File: src/rtl/sw_irq_ctrl.sv
// Switch-input interrupt controller: per-switch sync/debounce/edge-capture lanes
// feeding a lowest-index-first request FSM held until the CPU acknowledges.

module sw_irq_lane #(
  parameter int DEBOUNCE_CYCLES = 4
) (
  input  logic clk,
  input  logic rst_n,
  input  logic sw,
  input  logic clr,
  output logic stable,
  output logic pending
);
  localparam int CW = $clog2(DEBOUNCE_CYCLES + 1);

  logic          sync1, sync2;
  logic [CW-1:0] cnt;
  logic          accept, rise;

  assign accept = (sync2 != stable) && (cnt == CW'(DEBOUNCE_CYCLES - 1));
  assign rise   = accept && sync2;

  always_ff @(posedge clk or negedge rst_n) begin
    if (!rst_n) begin
      sync1   <= 1'b0;
      sync2   <= 1'b0;
      cnt     <= '0;
      stable  <= 1'b0;
      pending <= 1'b0;
    end else begin
      sync1 <= sw;
      sync2 <= sync1;
      if (sync2 == stable) begin
        cnt <= '0;
      end else if (accept) begin
        stable <= sync2;
        cnt    <= '0;
      end else begin
        cnt <= cnt + 1'b1;
      end
      // a new rising edge beats a same-cycle ack clear
      pending <= (pending & ~clr) | rise;
    end
  end
endmodule

module sw_irq_ctrl #(
  parameter int SW_WIDTH        = 10,
  parameter int DEBOUNCE_CYCLES = 4,
  parameter int ID_WIDTH        = 4
) (
  input  logic                CLK,
  input  logic                RST,
  input  logic [SW_WIDTH-1:0] SW,
  input  logic [SW_WIDTH-1:0] IRQ_MASK,
  input  logic                IRQ_ACK,
  output logic                IRQ,
  output logic [ID_WIDTH-1:0] IRQ_ID,
  output logic [SW_WIDTH-1:0] SW_STABLE,
  output logic [SW_WIDTH-1:0] PENDING
);
  typedef enum logic {IDLE, REQ} state_t;

  state_t              state;
  logic [SW_WIDTH-1:0] req, clr;
  logic [ID_WIDTH-1:0] lo_id;

  sw_irq_lane #(.DEBOUNCE_CYCLES(DEBOUNCE_CYCLES)) u_lane [SW_WIDTH-1:0] (
    .clk     (CLK),
    .rst_n   (RST),
    .sw      (SW),
    .clr     (clr),
    .stable  (SW_STABLE),
    .pending (PENDING)
  );

  assign req = PENDING & IRQ_MASK;
  assign clr = (state == REQ && IRQ_ACK) ? (SW_WIDTH'(1) << IRQ_ID) : '0;

  always_comb begin
    lo_id = '0;
    for (int i = SW_WIDTH - 1; i >= 0; i--)
      if (req[i]) lo_id = ID_WIDTH'(i);
  end

  // mask is only consulted on entry to REQ; a masked-off active request stays up
  always_ff @(posedge CLK or negedge RST) begin
    if (!RST) begin
      state  <= IDLE;
      IRQ    <= 1'b0;
      IRQ_ID <= '0;
    end else begin
      case (state)
        IDLE: if (|req) begin
          IRQ_ID <= lo_id;
          IRQ    <= 1'b1;
          state  <= REQ;
        end
        REQ: if (IRQ_ACK) begin
          IRQ   <= 1'b0;
          state <= IDLE;
        end
        default: state <= IDLE;
      endcase
    end
  end
endmodule
File: config.mk
export PLATFORM = asap7
export DESIGN_NAME = sw_irq_ctrl
export DESIGN_NICKNAME = d
export VERILOG_FILES = /design/src/rtl/sw_irq_ctrl.sv
export SDC_FILE = /design/constraint.sdc
export NUM_CORES = 1
export LEC_CHECK = 0
export ABC_AREA = 1
export BUFFER_PORTS_ARGS = -buffer_cell BUFx2_ASAP7_75t_R
export CELL_PAD_IN_SITES_DETAIL_PLACEMENT = 1
export CELL_PAD_IN_SITES_GLOBAL_PLACEMENT = 1
export CORE_MARGIN = 2.5
export CORE_UTILIZATION = 47
export CORNER = TC
export DETAILED_ROUTE_END_ITERATION = 6
export GPL_TIMING_DRIVEN = 0
export PLACE_DENSITY = 0.83
export SETUP_SLACK_MARGIN = 50.0
export SYNTH_ARGS = -nofsm -noshare
export SYNTH_HDL_FRONTEND = slang
export SYNTH_SLANG_ARGS = --single-unit
File: constraint.sdc
# times in ps, capacitances in fF
create_clock -name CLK -period 296 [get_ports CLK]
set_input_delay 59.2 -clock CLK [delete_from_list [all_inputs] [get_ports CLK]]
set_output_delay 59.2 -clock CLK [all_outputs]
set_load 5 [all_outputs]
File: asap7_excerpts/config.mk
# Excerpt of asap7/config.mk
# A value set with ?= is a default, which the design's own settings replace.
export DONT_USE_CELLS          = *x1p*_ASAP7* *xp*_ASAP7*
export DONT_USE_CELLS          += SDF* ICG*
export IO_PLACER_H             ?= M4
export IO_PLACER_V             ?= M5
export MIN_ROUTING_LAYER       ?= M2
export MIN_CLK_ROUTING_LAYER   ?= M4
export MAX_ROUTING_LAYER       ?= M7
File: asap7_excerpts/tech.lef
# Excerpt of asap7/lef/asap7_tech_1x_201209.lef
LAYER M2
  TYPE ROUTING ;
  DIRECTION HORIZONTAL ;
  WIDTH 0.018 ;
  PITCH 0.045 0.036 ;
END M2
LAYER M3
  TYPE ROUTING ;
  DIRECTION VERTICAL ;
  PITCH 0.036 ;
  WIDTH 0.018 ;
END M3
LAYER M4
  TYPE ROUTING ;
  DIRECTION HORIZONTAL ;
  PITCH 0.048 ;
  WIDTH 0.024 ;
END M4
LAYER M5
  TYPE ROUTING ;
  DIRECTION VERTICAL ;
  PITCH 0.048 ;
  WIDTH 0.024 ;
END M5
LAYER M6
  TYPE ROUTING ;
  DIRECTION HORIZONTAL ;
  PITCH 0.064 ;
  WIDTH 0.032 ;
END M6
LAYER M7
  TYPE ROUTING ;
  DIRECTION VERTICAL ;
  PITCH 0.064 ;
  WIDTH 0.032 ;
  TYPE ROUTING ;
  DIRECTION VERTICAL ;
END M7
# Excerpt of asap7/lef/asap7sc7p5t_28_R_1x_220121a.lef
SITE asap7sc7p5t
  CLASS CORE ;
  SIZE 0.054 BY 0.270 ;
END asap7sc7p5t
File: asap7_excerpts/setRC.tcl
# Excerpt of asap7/setRC.tcl
# kohm/um and fF/um, for estimates until the routed wires are extracted.
set_layer_rc -layer M2 -resistance 4.62311E-02 -capacitance 1.84542E-01
set_layer_rc -layer M3 -resistance 3.63251E-02 -capacitance 1.53955E-01
set_layer_rc -layer M4 -resistance 2.03083E-02 -capacitance 1.89434E-01
set_layer_rc -layer M5 -resistance 1.93005E-02 -capacitance 1.71593E-01
set_layer_rc -layer M6 -resistance 1.18619E-02 -capacitance 1.76146E-01
set_layer_rc -layer M7 -resistance 1.25311E-02 -capacitance 1.47030E-01
set_wire_rc -signal -resistance 3.23151E-02 -capacitance 1.73323E-01
set_wire_rc -clock -resistance 5.13971E-02 -capacitance 1.44549E-01
File: asap7_excerpts/cells.lib
/* An excerpt, not the whole library; the values are those that the flow read. It holds, for a
   selection of cell families, the type with the most instances after synthesis (run 1). It also
   covers part of the worst setup path after layout (run 1). Some of that path's arcs have their
   delay table, in full. All files have the units and conditions of the first. Everything else is
   left out. */
/* asap7/lib/NLDM/asap7sc7p5t_INVBUF_RVT_TT_nldm_220122.lib.gz */
library (asap7sc7p5t_INVBUF_RVT_TT_nldm_211120) {
  delay_model : table_lookup;
  capacitive_load_unit (1,ff);
  leakage_power_unit : "1pW";
  time_unit : "1ps";
  voltage_unit : "1V";
  input_threshold_pct_fall : 50;
  input_threshold_pct_rise : 50;
  nom_temperature : 25;
  nom_voltage : 0.7;
  output_threshold_pct_fall : 50;
  output_threshold_pct_rise : 50;
  slew_lower_threshold_pct_fall : 10;
  slew_lower_threshold_pct_rise : 10;
  slew_upper_threshold_pct_fall : 90;
  slew_upper_threshold_pct_rise : 90;
  operating_conditions (PVT_0P7V_25C) {
    process : 1;
    temperature : 25;
    voltage : 0.7;
  }
  lu_table_template (delay_template_7x7_x1) {
    variable_1 : input_net_transition;
    variable_2 : total_output_net_capacitance;
  }
  cell (BUFx6f_ASAP7_75t_R) {
    area : 0.1458;
    pin (Y) {
      direction : output;
      function : "A";
      timing () {
        related_pin : "A";
        timing_sense : positive_unate;
        timing_type : combinational;
        cell_rise (delay_template_7x7_x1) {
          index_1 ("5, 10, 20, 40, 80, 160, 320");
          index_2 ("2.88, 5.76, 11.52, 23.04, 46.08, 92.16, 184.32");
          values ( \
            "14.6889, 17.1104, 21.3629, 29.3102, 44.8283, 75.684, 137.297", \
            "16.4199, 18.8364, 23.095, 31.0416, 46.5694, 77.4367, 139.047", \
            "19.7255, 22.1322, 26.3731, 34.3126, 49.7557, 80.5637, 142.182", \
            "24.7103, 27.1907, 31.4782, 39.4574, 54.9336, 85.8037, 147.427", \
            "31.5073, 34.1041, 38.4662, 46.4557, 61.9693, 92.7839, 154.335", \
            "40.4254, 43.3018, 47.886, 55.9021, 71.342, 102.21, 164.215", \
            "51.7087, 55.0676, 60.1395, 68.4044, 83.7605, 114.497, 176.085" \
          );
        }
      }
    }
    pin (A) {
      direction : input;
      capacitance : 1.20287;
    }
  }
  cell (INVx1_ASAP7_75t_R) {
    area : 0.04374;
    leakage_power () {
      value : 51.1588;
    }
    pin (Y) {
      direction : output;
      function : "!A";
      timing () {
        related_pin : "A";
        timing_sense : negative_unate;
        timing_type : combinational;
        cell_rise (delay_template_7x7_x1) {
          index_1 ("5, 10, 20, 40, 80, 160, 320");
          index_2 ("0.72, 1.44, 2.88, 5.76, 11.52, 23.04, 46.08");
          values ( \
            "6.90715, 9.84125, 15.5755, 26.9756, 49.6911, 95.0852, 185.841", \
            "8.69936, 11.6159, 17.3129, 28.738, 51.4415, 96.774, 187.526", \
            "11.5932, 15.2686, 21.1646, 32.4575, 55.0418, 100.506, 191.151", \
            "15.6899, 20.6986, 28.2361, 39.9619, 62.513, 107.798, 198.791", \
            "21.0838, 28.1233, 38.7407, 54.3196, 77.9532, 123.03, 213.516", \
            "28.5652, 38.3047, 53.061, 74.7708, 106.1, 154.007, 243.749", \
            "38.8422, 52.0426, 72.259, 102.852, 146.785, 210.057, 305.864" \
          );
        }
      }
    }
    pin (A) {
      direction : input;
      capacitance : 0.619928;
    }
  }
}
/* asap7/lib/NLDM/asap7sc7p5t_SEQ_RVT_TT_nldm_220123.lib */
library (asap7sc7p5t_SEQ_RVT_TT_nldm_220123) {
  lu_table_template (delay_template_7x7) {
    variable_1 : input_net_transition;
    variable_2 : total_output_net_capacitance;
  }
  cell (DFFASRHQNx1_ASAP7_75t_R) {
    area : 0.37908;
    leakage_power () {
      value : 288.555;
    }
    pin (QN) {
      direction : output;
      function : "IQN";
      timing () {
        related_pin : "CLK";
        timing_sense : non_unate;
        timing_type : rising_edge;
        cell_fall (delay_template_7x7) {
          index_1 ("5, 10, 20, 40, 80, 160, 320");
          index_2 ("0.72, 1.44, 2.88, 5.76, 11.52, 23.04, 46.08");
          values ( \
            "52.3163, 58.133, 67.2161, 80.6453, 102.26, 141.037, 216.121", \
            "54.0278, 59.8579, 68.9454, 82.3745, 103.994, 142.767, 217.848", \
            "57.3852, 63.2169, 72.3062, 85.7377, 107.359, 146.133, 221.215", \
            "63.0432, 68.8819, 77.9739, 91.4094, 113.046, 151.79, 226.828", \
            "71.2421, 77.1001, 86.1947, 99.6339, 121.274, 160.028, 235.072", \
            "82.509, 88.3227, 97.4044, 110.844, 132.466, 171.227, 246.26", \
            "97.6352, 103.419, 112.47, 125.896, 147.549, 186.348, 261.403" \
          );
        }
      }
    }
    pin (CLK) {
      direction : input;
      capacitance : 0.462899;
    }
    pin (D) {
      direction : input;
      capacitance : 0.561679;
    }
    pin (RESETN) {
      direction : input;
      capacitance : 0.73979;
    }
    pin (SETN) {
      direction : input;
      capacitance : 1.07945;
    }
    ff (IQN,IQNN) {
      clear : "!SETN";
      clocked_on : "CLK";
      next_state : "!D";
      preset : "!RESETN";
    }
  }
}
/* asap7/lib/NLDM/asap7sc7p5t_SIMPLE_RVT_TT_nldm_211120.lib.gz */
library (asap7sc7p5t_SIMPLE_RVT_TT_nldm_211120) {
  cell (AND3x1_ASAP7_75t_R) {
    area : 0.08748;
    leakage_power () {
      value : 100.76;
    }
    pin (Y) {
      direction : output;
      function : "(A * B * C)";
    }
    pin (A) {
      direction : input;
      capacitance : 0.589755;
    }
    pin (B) {
      direction : input;
      capacitance : 0.553015;
    }
    pin (C) {
      direction : input;
      capacitance : 0.55229;
    }
  }
}
# Cells and area after synthesis (run 1), for the excerpt's cell types

Instances and area:

| cell             | count | area (µm²) |
|---|---|---|
| DFFASRHQNx1      | 76    | 28.810 |
| INVx1            | 53    | 2.318 |
| AND3x1           | 21    | 1.837 |
| other types (22) | 161   | 15.557 |
| total            | 311   | 48.522 |

# Worst setup path after layout (run 1), arc by arc

With extracted wires. A load is pins plus wire; the timer also models wire resistance, so a delay can differ from the table's value at that load.

Path kind: register -> output
Launch clock arrival: 63.9 ps

Arc by arc:

| cell        | pins      | edges        | wire delay to the input (ps) | input transition (ps) | fanout | load capacitance (fF) | cell delay (ps) |
|---|---|---|---|---|---|---|---|
| DFFASRHQNx1 | CLK -> QN | rise -> fall | 0.0                          | 35.0                  | 2      | 1.95                  | 70.6 |
| INVx1       | A -> Y    | fall -> rise | 0.3                          | 32.3                  | 2      | 1.45                  | 18.6 |
| BUFx3       | A -> Y    | rise -> rise | 0.1                          | 21.3                  | 1      | 1.38                  | 20.6 |
| BUFx6f      | A -> Y    | rise -> rise | 0.1                          | 8.8                   | 1      | 5.38                  | 17.7 |

Arrival: 192.9 ps
Data required time: 236.8 ps
Slack: 43.9 ps

==> results.ini, run 1 <==
[global_routing]
gr-total-overflow=0
grt_first_pass_wirelength_um=1620
grt.total_usage_pct=5.53
grt_max_degree=25
first_global_vias=3233

[drt]
vias_per_cell=5.75
dr_total_vias=3388
routed_wl_um=1160
dr.max_layer_used=M5
first_pass_iters=3
wl_m2_um=376
drt_iter0_drc=95
wl_per_cell_um=1.97
drc=0
m3WireLength_um=639
ant_nets=0
wl_m4_um=105

[cts]
cts_buffers=9
cts_tree=built
clock_latency_ps=65
cts_root_buf=BUFx2
cts-htree-levels=3
clkSinkCount=76
clk_path_buf_depth=2
clkTransAtPathRegs_ps=35

[die]
die_x_um=15.2
start_util_pct=49.4
die-height_um=15.2
dieArea_um2=230
rows=36
pin_count=48
core_region_area_um2=98.2

[synthesis]
synth_comb_area_leader=simple AND/OR/NAND/NOR gates
yosys.area.top_type_share_pct=59.4
async_reset_ff_share_pct=100
netlist_instances=311
synth_top_area_cell=DFFASRHQNx1
synthMostInstantiatedCell=DFFASRHQNx1
synth_warnings=1
synthDistinctLibCells=25
syn_avg_cell_area_um2=0.156
synth_compound_area_share_pct=7.39
netlist_top_cells_count=DFFASRHQNx1 (76), INVx1 (53), AND3x1 (21), AO21x1 (21), BUFx2 (20)
synth_ff_type=DFFASRHQNx1
synth_xor_area_share_pct=3.31
synthesis.area_um2=48.5
synth-seq-cells=76
synth-adder-area-share_pct=0
synth_simple_gate_area_share_pct=20.7
synth_area_leaders=DFFASRHQNx1 (59%), INVx1 (4.8%), AND3x1 (3.8%), AO21x1 (3.8%), XOR2x2 (3.3%)
ys_seq_area_share_pct=59.4

[placement]
dp.cells=508
gp_congestion=0.552
hpwl_um=735
port_buffers=47

[timing]
tightestPinTransition_ps=72.1
rsz0062_at_grt=true
drv_slew=0
setup_viol=0
slew_headroom_pct=77.5
fin_setup_tns_ps=0
fmax_mhz=3970
period_minus_slack_ps=252
finalClockSkew_ps=6.13
finalHoldViolCount=0
finalCritPeriodShare_pct=85.2

[worst_setup_path]
worstPathRequired_ps=237
arrival_ps=193
cp-end-kind=primary output
critPathMaxFanout=2
critPathLaunchType=register
path_class=reg2out

[power_and_ir_drop]
power_density_nw_per_um2=21400
finalPower_w=0.00146
ir_drop_uv=8200
leakagePower_nw=49.5

[job]
drv_cap=0

[final_layout]
syn2layout_area_growth_pct=40.8
fin_cells=589
antenna_cells=0
final_util_pct=69.6
fill_cells=740
drive_gt1_share_pct=39.8
fin_nets=537

[status]
outcome=finished clean

[worst_hold_path]
hp-class=in2reg

## area by class of cell
cell class                      instances  area, µm²  area share (%)
Sequential cell                        76       28.8            42.2
Multi-Input combinational cell        152       15.2            22.3
Timing Repair Buffer                  117       12.3            18.0
Tie cell                               76       3.32            4.87
Inverter                               62       3.02            4.42
Buffer                                 20       2.16            3.16
Tap cell                               72       2.10            3.07
Clock buffer                           13       1.28            1.88
Clock inverter                          1     0.0729           0.107
## final timing paths
check                                        startpoint  slack (ps)                    endpoint  cells after the start
max in group asynchronous                           RST         187  u_lane[4].cnt[2]$_DFF_PN0_                      4
setup / recovery           u_lane[4].stable$_DFFE_PN0P_          44                SW_STABLE[4]                      3
setup reg to reg            u_lane[4].pending$_DFF_PN0_          45       IRQ_ID[0]$_DFFE_PN0P_                      9
min in group asynchronous                           RST          11  u_lane[3].cnt[2]$_DFF_PN0_                      2
hold reg to reg               u_lane[3].sync1$_DFF_PN0_          41   u_lane[3].sync2$_DFF_PN0_                      1
hold / removal                                    SW[3]           6   u_lane[3].sync1$_DFF_PN0_                      2
## registers in the layout (all words and copies together) (netlist names)
name and count:
u_lane.sync2 10, u_lane.stable 10, u_lane.pending 10, IRQ 1, u_lane.cnt 30, u_lane.sync1 10, state 1, IRQ_ID 4
## layer usage
| metal | track usage (%) | vias up |
|---|---|---|
| M3 | 11.8 | 163 |
| M2 | 10.1 | 1921 |
| M1 | - | 1270 |
| M7 | 0 | - |
| M5 | 2.07 | 0 |
| M6 | 0 | 0 |
| M4 | 2.91 | 34 |
## timing repair
action	CTS	global route
setup endpoints to repair	26	29
setup buffers	31	18
hold buffers	11	7
gates resized for setup	82	23
pin swaps	0	5
endpoints found under the hold margin	21	7
## metrics by stage
stage	hold slack (ps)	worst slack, ps	area [µm²]
6_report	6.38	43.9	68.3
5_1_grt	-0.690	33.1	68.3
4_1_cts	2.34	43.5	65.2
3_5_place_dp	47.7	55.2	58.2
3_3_place_gp	46.7	56.0	57.3
2_1_floorplan	38.0	73.3	51.8
## report_power, final
part | switching [W] | internal (W) | total (W)
Sequential | 0.0000655 | 0.000378 | 0.000444
Clock | 0.0000965 | 0.0000717 | 0.000168
Combinational | 0.000385 | 0.000463 | 0.000848
## cell families (layout without fill, tap and decap cells)
group,Yosys count,count (layout)
XOR/XNOR,10,10
flip-flops,76,76
AO/OA/AOI/OAI,36,36
other,1,76
AND/OR/NAND/NOR,106,106
buffers and inverters,82,213
## placed cells by master (no fill, tap or decap)
master	netlist	routed
OAI21x1	8	8
BUFx2	20	51
AOI22x1	1	1
INVx2	2	5
AO21x1	21	21
OA21x2	1	1
BUFx16f	0	1
AND3x1	21	21
BUFx8	0	2
INVx1	53	50
INVx3	5	6
BUFx10	0	1
BUFx3	0	60
AOI21x1	4	4
INVx4	2	2
NAND3x1	1	1
AND2x4	4	4
OR2x2	10	10
NOR2x1	13	13
DFFASRHQNx1	76	76
AO21x2	1	1
NAND2x2	4	4
BUFx6f	0	28
NOR2x2	2	2
AND2x2	11	11
XOR2x2	10	10
TIEHIx1	1	76
BUFx12f	0	7
OR3x1	18	18
OR5x1	4	4
NAND2x1	18	18
## critical path, cell delays in order, from the launching register on
cell	delay [ps]
DFFASRHQNx1	71
INVx1	19
BUFx3	21
BUFx6f	18
Note: power is estimated with default switching activity, not from simulation.
==> inputs of run 2 (changes only) <==
--- a/config.mk
+++ b/config.mk
@@ -9,6 +9,7 @@
 export BUFFER_PORTS_ARGS = -buffer_cell BUFx2_ASAP7_75t_R
 export CELL_PAD_IN_SITES_DETAIL_PLACEMENT = 1
 export CELL_PAD_IN_SITES_GLOBAL_PLACEMENT = 1
+export CORE_ASPECT_RATIO = 0.9
 export CORE_MARGIN = 2.5
 export CORE_UTILIZATION = 47
 export CORNER = TC
==> run 2 against run 1 <==
Compared with the run above: via count is 5.2% lower; critical path type unchanged; first-iteration DRC count is 59% lower; largest cell class unchanged; final area is 2.5% lower; non-clock buffer count is 14 lower; sequential share of layout area is 1.1 points higher; clock skew is 2.3 ps lower; critical path depth stayed put.
==> results.ini, run 2 (synthesis gave the netlist of run 1 again) <==
[worst_setup_path]
max_stage_delay_ps=65  ; -6 ps
cp-end-kind=primary output
arrival_ps=189  ; -4 ps
crit_chain=INVx1, BUFx3, BUFx4f
worstPathRequired_ps=237  ; about the same
path_class=reg2out
slowest_stage=DFFASRHQNx1
critPathMaxFanout=2  ; unchanged
critPathLaunchType=register

[worst_hold_path]
hp-class=in2async

[timing]
fin_setup_tns_ps=0  ; unchanged
fmax_mhz=4030  ; +1.5%
slew_headroom_pct=70.3  ; -7.1 points
drv_slew=0  ; unchanged
finalClockSkew_ps=3.79  ; -2.35 ps
rsz0062_at_grt=true
finalHoldViolCount=0  ; unchanged
finalCritPeriodShare_pct=83.9  ; -1.2 points
setup_viol=0  ; unchanged
period_minus_slack_ps=248  ; -3.63 ps
tightestPinTransition_ps=94.9  ; +22.8 ps

[drt]
first_pass_iters=3  ; unchanged
vias_per_cell=5.61  ; -2.4%
dr_total_vias=3211  ; -5.2%
drc=0  ; unchanged
m3WireLength_um=583  ; -8.8%
drt_iter0_drc=39  ; -59%
routed_wl_um=1070  ; -8.3%
wl_per_cell_um=1.86  ; -5.6%
wl_m4_um=85  ; -19%
ant_nets=0  ; unchanged
wl_m2_um=356  ; -5.3%

[final_layout]
fill_cells=699  ; -5.5%
largest_reg_flops=30  ; unchanged
fin_nets=523  ; -2.6%
drive_gt1_share_pct=38.5  ; -1.4 points
regArea_um2=28.8  ; unchanged
final_cell_mix=DFFASRHQNx1 (76), TIEHIx1 (76), BUFx3 (59)
final_util_pct=68.2  ; -1.4 points
multi_input_area_um2=15.3  ; +0.38%
syn2layout_area_growth_pct=37.3
top_register=u_lane.cnt
antenna_cells=0  ; unchanged

[cts]
cts_tree=built
clkTransAtPathRegs_ps=22  ; -13 ps
clk_path_buf_depth=2  ; unchanged
clkSinkCount=76  ; unchanged
cts_root_buf=BUFx4
cts_buffers=9  ; unchanged
clock_latency_ps=64  ; about the same
cts-htree-levels=3  ; unchanged

[placement]
gp_congestion=0.536  ; -2.9%
hpwl_um=705  ; -4.0%
port_buffers=47  ; unchanged

[die]
rows=34  ; -5.6%
die_x_um=15.7  ; +3.6%
core_region_area_um2=97.7  ; -0.51%
start_util_pct=49.7  ; +0.25 points
dieArea_um2=230  ; about the same
pin_count=48  ; unchanged
die-height_um=14.6  ; -3.4%

[job]
drv_cap=0  ; unchanged

[status]
outcome=finished clean

[global_routing]
first_global_vias=3164  ; -2.1%
gr-total-overflow=0  ; unchanged
grt.total_usage_pct=5.21  ; -0.32 points
grt_max_degree=33  ; +32%
grt_first_pass_wirelength_um=1520  ; -5.9%

[power_and_ir_drop]
ir_drop_uv=8320  ; +1.4%
power_density_nw_per_um2=21500  ; +0.69%
leakagePower_nw=47.2  ; -4.7%

run 2: cell count changes in the layout (fill, tap and decap cells not counted), sizes merged:
cell,previous run,this run
BUF,150,137
run 2: routing by layer:
layer / global-route usage (%) / vias to the layer above / share of wire (%)
M6: 0 / 0 / 0
M3: 10.8 / 121 / 55
M1: - / 1243 / -
M2: 9.47 / 1802 / 33
M5: 2.28 / 0 / 3.8
M7: 0 / - / 0
M4: 2.95 / 45 / 8.0
run 2: per-stage QoR:
stage | hold slack (ps) | setup WS [ps] | power (W) | instances | cell area (µm²)
2_1_floorplan | 38.0 | 73.3 | 0.000895 | 386 | 51.8
3_3_place_gp | 46.8 | 51.7 | 0.000995 | 501 | 57.2
3_5_place_dp | 47.6 | 48.6 | 0.00101 | 503 | 57.9
4_1_cts | 3.32 | 50.1 | 0.00132 | 556 | 63.6
5_1_grt | -0.167 | 37.1 | 0.00148 | 572 | 66.6
6_report | 3.13 | 47.6 | 0.00143 | 572 | 66.6
run 2: timing repair:
action / in CTS / in global routing
hold buffers: 10 / 0
pin swaps: 0 / 4
endpoints found under the setup margin: 28 / 26
gates cloned: 0 / 0
endpoints found under the hold margin: 10 / 0
gates resized for setup: 46 / 47
setup buffers: 28 / 16
run 2: path summary, 6_finish.rpt:
check / from / end / slack (ps) / cells after the start
min in group CLK: IRQ_ACK / state$_DFF_PN0_ / 9 / 2
min reg2reg: u_lane[9].sync1$_DFF_PN0_ / u_lane[9].sync2$_DFF_PN0_ / 46 / 1
max: u_lane[6].stable$_DFFE_PN0P_ / SW_STABLE[6] / 48 / 3
max in group asynchronous: RST / u_lane[5].cnt[1]$_DFF_PN0_ / 215 / 2
min: RST / u_lane[0].sync1$_DFF_PN0_ / 3 / 1
max reg2reg: u_lane[5].pending$_DFF_PN0_ / IRQ_ID[1]$_DFFE_PN0P_ / 51 / 9
run 2: layout make-up:
cell class | instances | area share, %
inverters | 62 | 4.53
repair buffers | 103 | 16.1
flip-flops and latches | 76 | 43.2
well taps | 68 | 2.98
plain buffers | 20 | 2.87
tie cells | 76 | 4.99
clock inverters | 1 | 0.109
multi-input cells | 152 | 23.0
clock buffers | 14 | 2.28
run 2: worst max-delay path, delay by kind of cell, from the launching register on:
family	cells	cell delay, ps
DFF	1	65
buffers and inverters	3	61
run 2: where the power goes:
group,internal (W),switching (W)
Clock,0.0000911,0.0000976
Sequential,0.000379,0.0000634
Combinational,0.000429,0.000373
Total,0.000899,0.000534
==> inputs of run 3 (changes only) <==
--- a/config.mk
+++ b/config.mk
@@ -11,11 +11,11 @@
 export CELL_PAD_IN_SITES_GLOBAL_PLACEMENT = 1
 export CORE_ASPECT_RATIO = 0.9
 export CORE_MARGIN = 2.5
-export CORE_UTILIZATION = 47
+export CORE_UTILIZATION = 43
 export CORNER = TC
 export DETAILED_ROUTE_END_ITERATION = 6
 export GPL_TIMING_DRIVEN = 0
-export PLACE_DENSITY = 0.83
+export PLACE_DENSITY = 0.8
 export SETUP_SLACK_MARGIN = 50.0
 export SYNTH_ARGS = -nofsm -noshare
 export SYNTH_HDL_FRONTEND = slang
==> constraint.sdc (replaced) <==
# times in ps, capacitances in fF
create_clock -name CLK -period 210 [get_ports CLK]
set_input_delay 42 -clock CLK [delete_from_list [all_inputs] [get_ports CLK]]
set_output_delay 42 -clock CLK [all_outputs]
set_load 5 [all_outputs]
==> run 3 against run 2 <==
Compared with the run above: the flow now finishes with violations (negative setup slack); routed wire length rose by 6.8%; count of clock-buffer cells in the layout fell by 3; sequential power rose by 42%; die area rose by 6.2%; total power rose by 55%; combinational power rose by 64%; worst hold slack improved by 5.9 ps; via count rose by 6.8%; critical path type unchanged; critical endpoint is now SW_STABLE[5].
==> results.ini, run 3 (synthesis gave the netlist of run 1 again) <==
[die]
core_region_area_um2=108  ; +11%
rows=36  ; +5.9%
dieArea_um2=244  ; +6.2%
die-height_um=15.1  ; +3.0%
die_x_um=16.2  ; +3.1%
start_util_pct=44.9  ; -4.8 points
pin_count=48  ; unchanged

[power_and_ir_drop]
ir_drop_uv=13200  ; +59%
power_frac_clock_pct=12.6  ; -0.6 points
intPower_w=0.00140  ; +56%
leakagePower_nw=54.8  ; +16%
switching_share_pct=36.9  ; -0.35 points
switching_power_w=0.000818  ; +53%
comb_power_share_pct=59.0  ; +3.1 points
power_density_nw_per_um2=30800  ; +43%
finalPower_w=0.00222  ; +55%
pwr-share-seq_pct=28.4  ; -2.5 points

[timing]
finalHoldViolCount=0  ; unchanged
slew_headroom_pct=75.0  ; +4.7 points
finalCritPeriodShare_pct=110
hold_ws_ps=9.06  ; +5.93 ps
period_minus_slack_ps=232
drv_slew=0  ; unchanged
rsz0062_at_grt=true
finalClockSkew_ps=4.29  ; +0.502 ps
fmax_mhz=4320
setup_viol=49  ; +49
tightestPinTransition_ps=79.9  ; -15.0 ps
fin_setup_tns_ps=-518  ; -518 ps
setup_slack_ps=-21.7  ; -69.3 ps

[drt]
drc=0  ; unchanged
first_pass_iters=3  ; unchanged
ant_nets=0  ; unchanged
drt_iter0_drc=56  ; +44%
routed_wl_um=1140  ; +6.8%
dr_total_vias=3428  ; +6.8%
wl_per_cell_um=1.86  ; -0.39%
vias_per_cell=5.59  ; -0.38%

[cts]
cts_root_buf=BUFx4
clock_latency_ps=63  ; about the same
cts_tree=built
cts-htree-levels=3  ; unchanged
clk_path_buf_depth=2  ; unchanged
cts_buffers=9  ; unchanged
clkSinkCount=76  ; unchanged
clkTransAtPathRegs_ps=26  ; +3 ps

[worst_setup_path]
path_class=reg2out
cp_num_buf_inv=3  ; unchanged
rrSetupSlack_ps=-19  ; -70 ps
max_stage_delay_ps=66  ; +2 ps
crit_chain=INVx1, BUFx3, BUFx6f
critPathMaxFanout=2  ; unchanged
critPathLaunchType=register
worstPathRequired_ps=168  ; -69 ps
cpLargestDelayFamily=flip-flops
arrival_ps=190  ; about the same
slowest_stage=DFFASRHQNx1
cp-end-kind=primary output

[global_routing]
grt_first_pass_wirelength_um=1760  ; +15%
grt_max_degree=26  ; -21%
gr-total-overflow=0  ; unchanged
grt.total_usage_pct=5.57  ; +0.35 points
first_global_vias=3426  ; +8.3%

[final_layout]
top_register=u_lane.cnt
largest_reg_flops=30  ; unchanged
multi_input_area_um2=16.1  ; +5.0%
fill_cells=801  ; +15%
fin_nets=559  ; +6.9%
regArea_um2=28.8  ; unchanged
drive_gt1_share_pct=43.8  ; +5.3 points
syn2layout_area_growth_pct=48.3
final_cell_mix=DFFASRHQNx1 (76), TIEHIx1 (76), BUFx3 (67)
antenna_cells=0  ; unchanged

[job]
drv_cap=0  ; unchanged

[status]
violations=negative setup slack
outcome=finished, violations left

[placement]
gp_congestion=0.551  ; +2.7%
port_buffers=47  ; unchanged
hpwl_um=719  ; +2.0%

[worst_hold_path]
hp-class=in2reg

## run 3: changes by cell type in the layout (fill, tap and decap cells not counted), moves of 3 or more
cell	delta
NAND2x1	-3
BUFx3	+8
INVx4	+3
BUFx2	+8
AND2x4	+10
INVx1	-3
BUFx6f	+15
BUFx12f	+3
NAND2x2	+3
INVx2	+3
AND2x2	-10
## run 3: final timing paths
path	from	to	cells after the start
min reg2reg	u_lane[8].sync1$_DFF_PN0_	u_lane[8].sync2$_DFF_PN0_	1
min in group asynchronous	RST	u_lane[3].stable$_DFFE_PN0P_	3
max	u_lane[5].stable$_DFFE_PN0P_	SW_STABLE[5]	3
min	IRQ_ACK	state$_DFF_PN0_	3
max in group asynchronous	RST	u_lane[1].sync2$_DFF_PN0_	5
max reg2reg	u_lane[5].pending$_DFF_PN0_	IRQ_ID[0]$_DFFE_PN0P_	8
## run 3: area by class of cell
cell class                 instances  share of cell area [%]
multi-input combinational        152                    22.3
buffer                            20                    3.00
inverter                          62                    4.26
clock buffer                      11                    1.80
tap                               72                    2.92
tie                               76                    4.62
clock inverter                     5                   0.567
timing repair buffer             139                    20.5
sequential                        76                    40.0
## run 3: worst register-to-register path, stage delays in order, from the launching register on
cell and delay [ps]:
DFFASRHQNx1 69, INVx3 17, AND2x4 23, NOR2x2 14, AND2x4 21, AOI21x1 21
BUFx6f 24, OAI21x1 10, OAI21x1 13
## run 3: layer usage
metal	global-route usage, %	wire length [µm]	up-vias
M4	2.32	95	42
M3	12.1	602	154
M2	10.9	401	1916
M6	0	0	0
M7	0	0	-
M1	-	-	1316
M5	1.71	39	0
## run 3: power groups by stage
stage	Combinational (W)	Clock [W]	Sequential, W
6_report	0.00131	0.000279	0.000630
5_1_grt	0.00136	0.000293	0.000639
4_1_cts	0.00120	0.000281	0.000628
3_5_place_dp	0.000782	0	0.000647
3_3_place_gp	0.000765	0	0.000643
2_1_floorplan	0.000631	0	0.000635
## run 3: metrics by stage
step,instance area [µm²],instances,util [%],setup slack (ps)
3_3_place_gp,57.4,505,53.1,-20.4
2_1_floorplan,51.9,386,-,-10.4
6_report,71.9,613,66.5,-21.7
3_5_place_dp,58.2,508,53.9,-22.4
4_1_cts,69.7,596,64.4,-19.5
5_1_grt,71.9,613,66.5,-32.4
## run 3: what timing repair did
item / CTS / global route
hold buffers: 24 / 0
resized for setup: 118 / 16
endpoints found under the hold margin: 26 / 0
setup endpoints to repair: 52 / 81
pin swaps: 31 / 19
setup buffers: 48 / 17
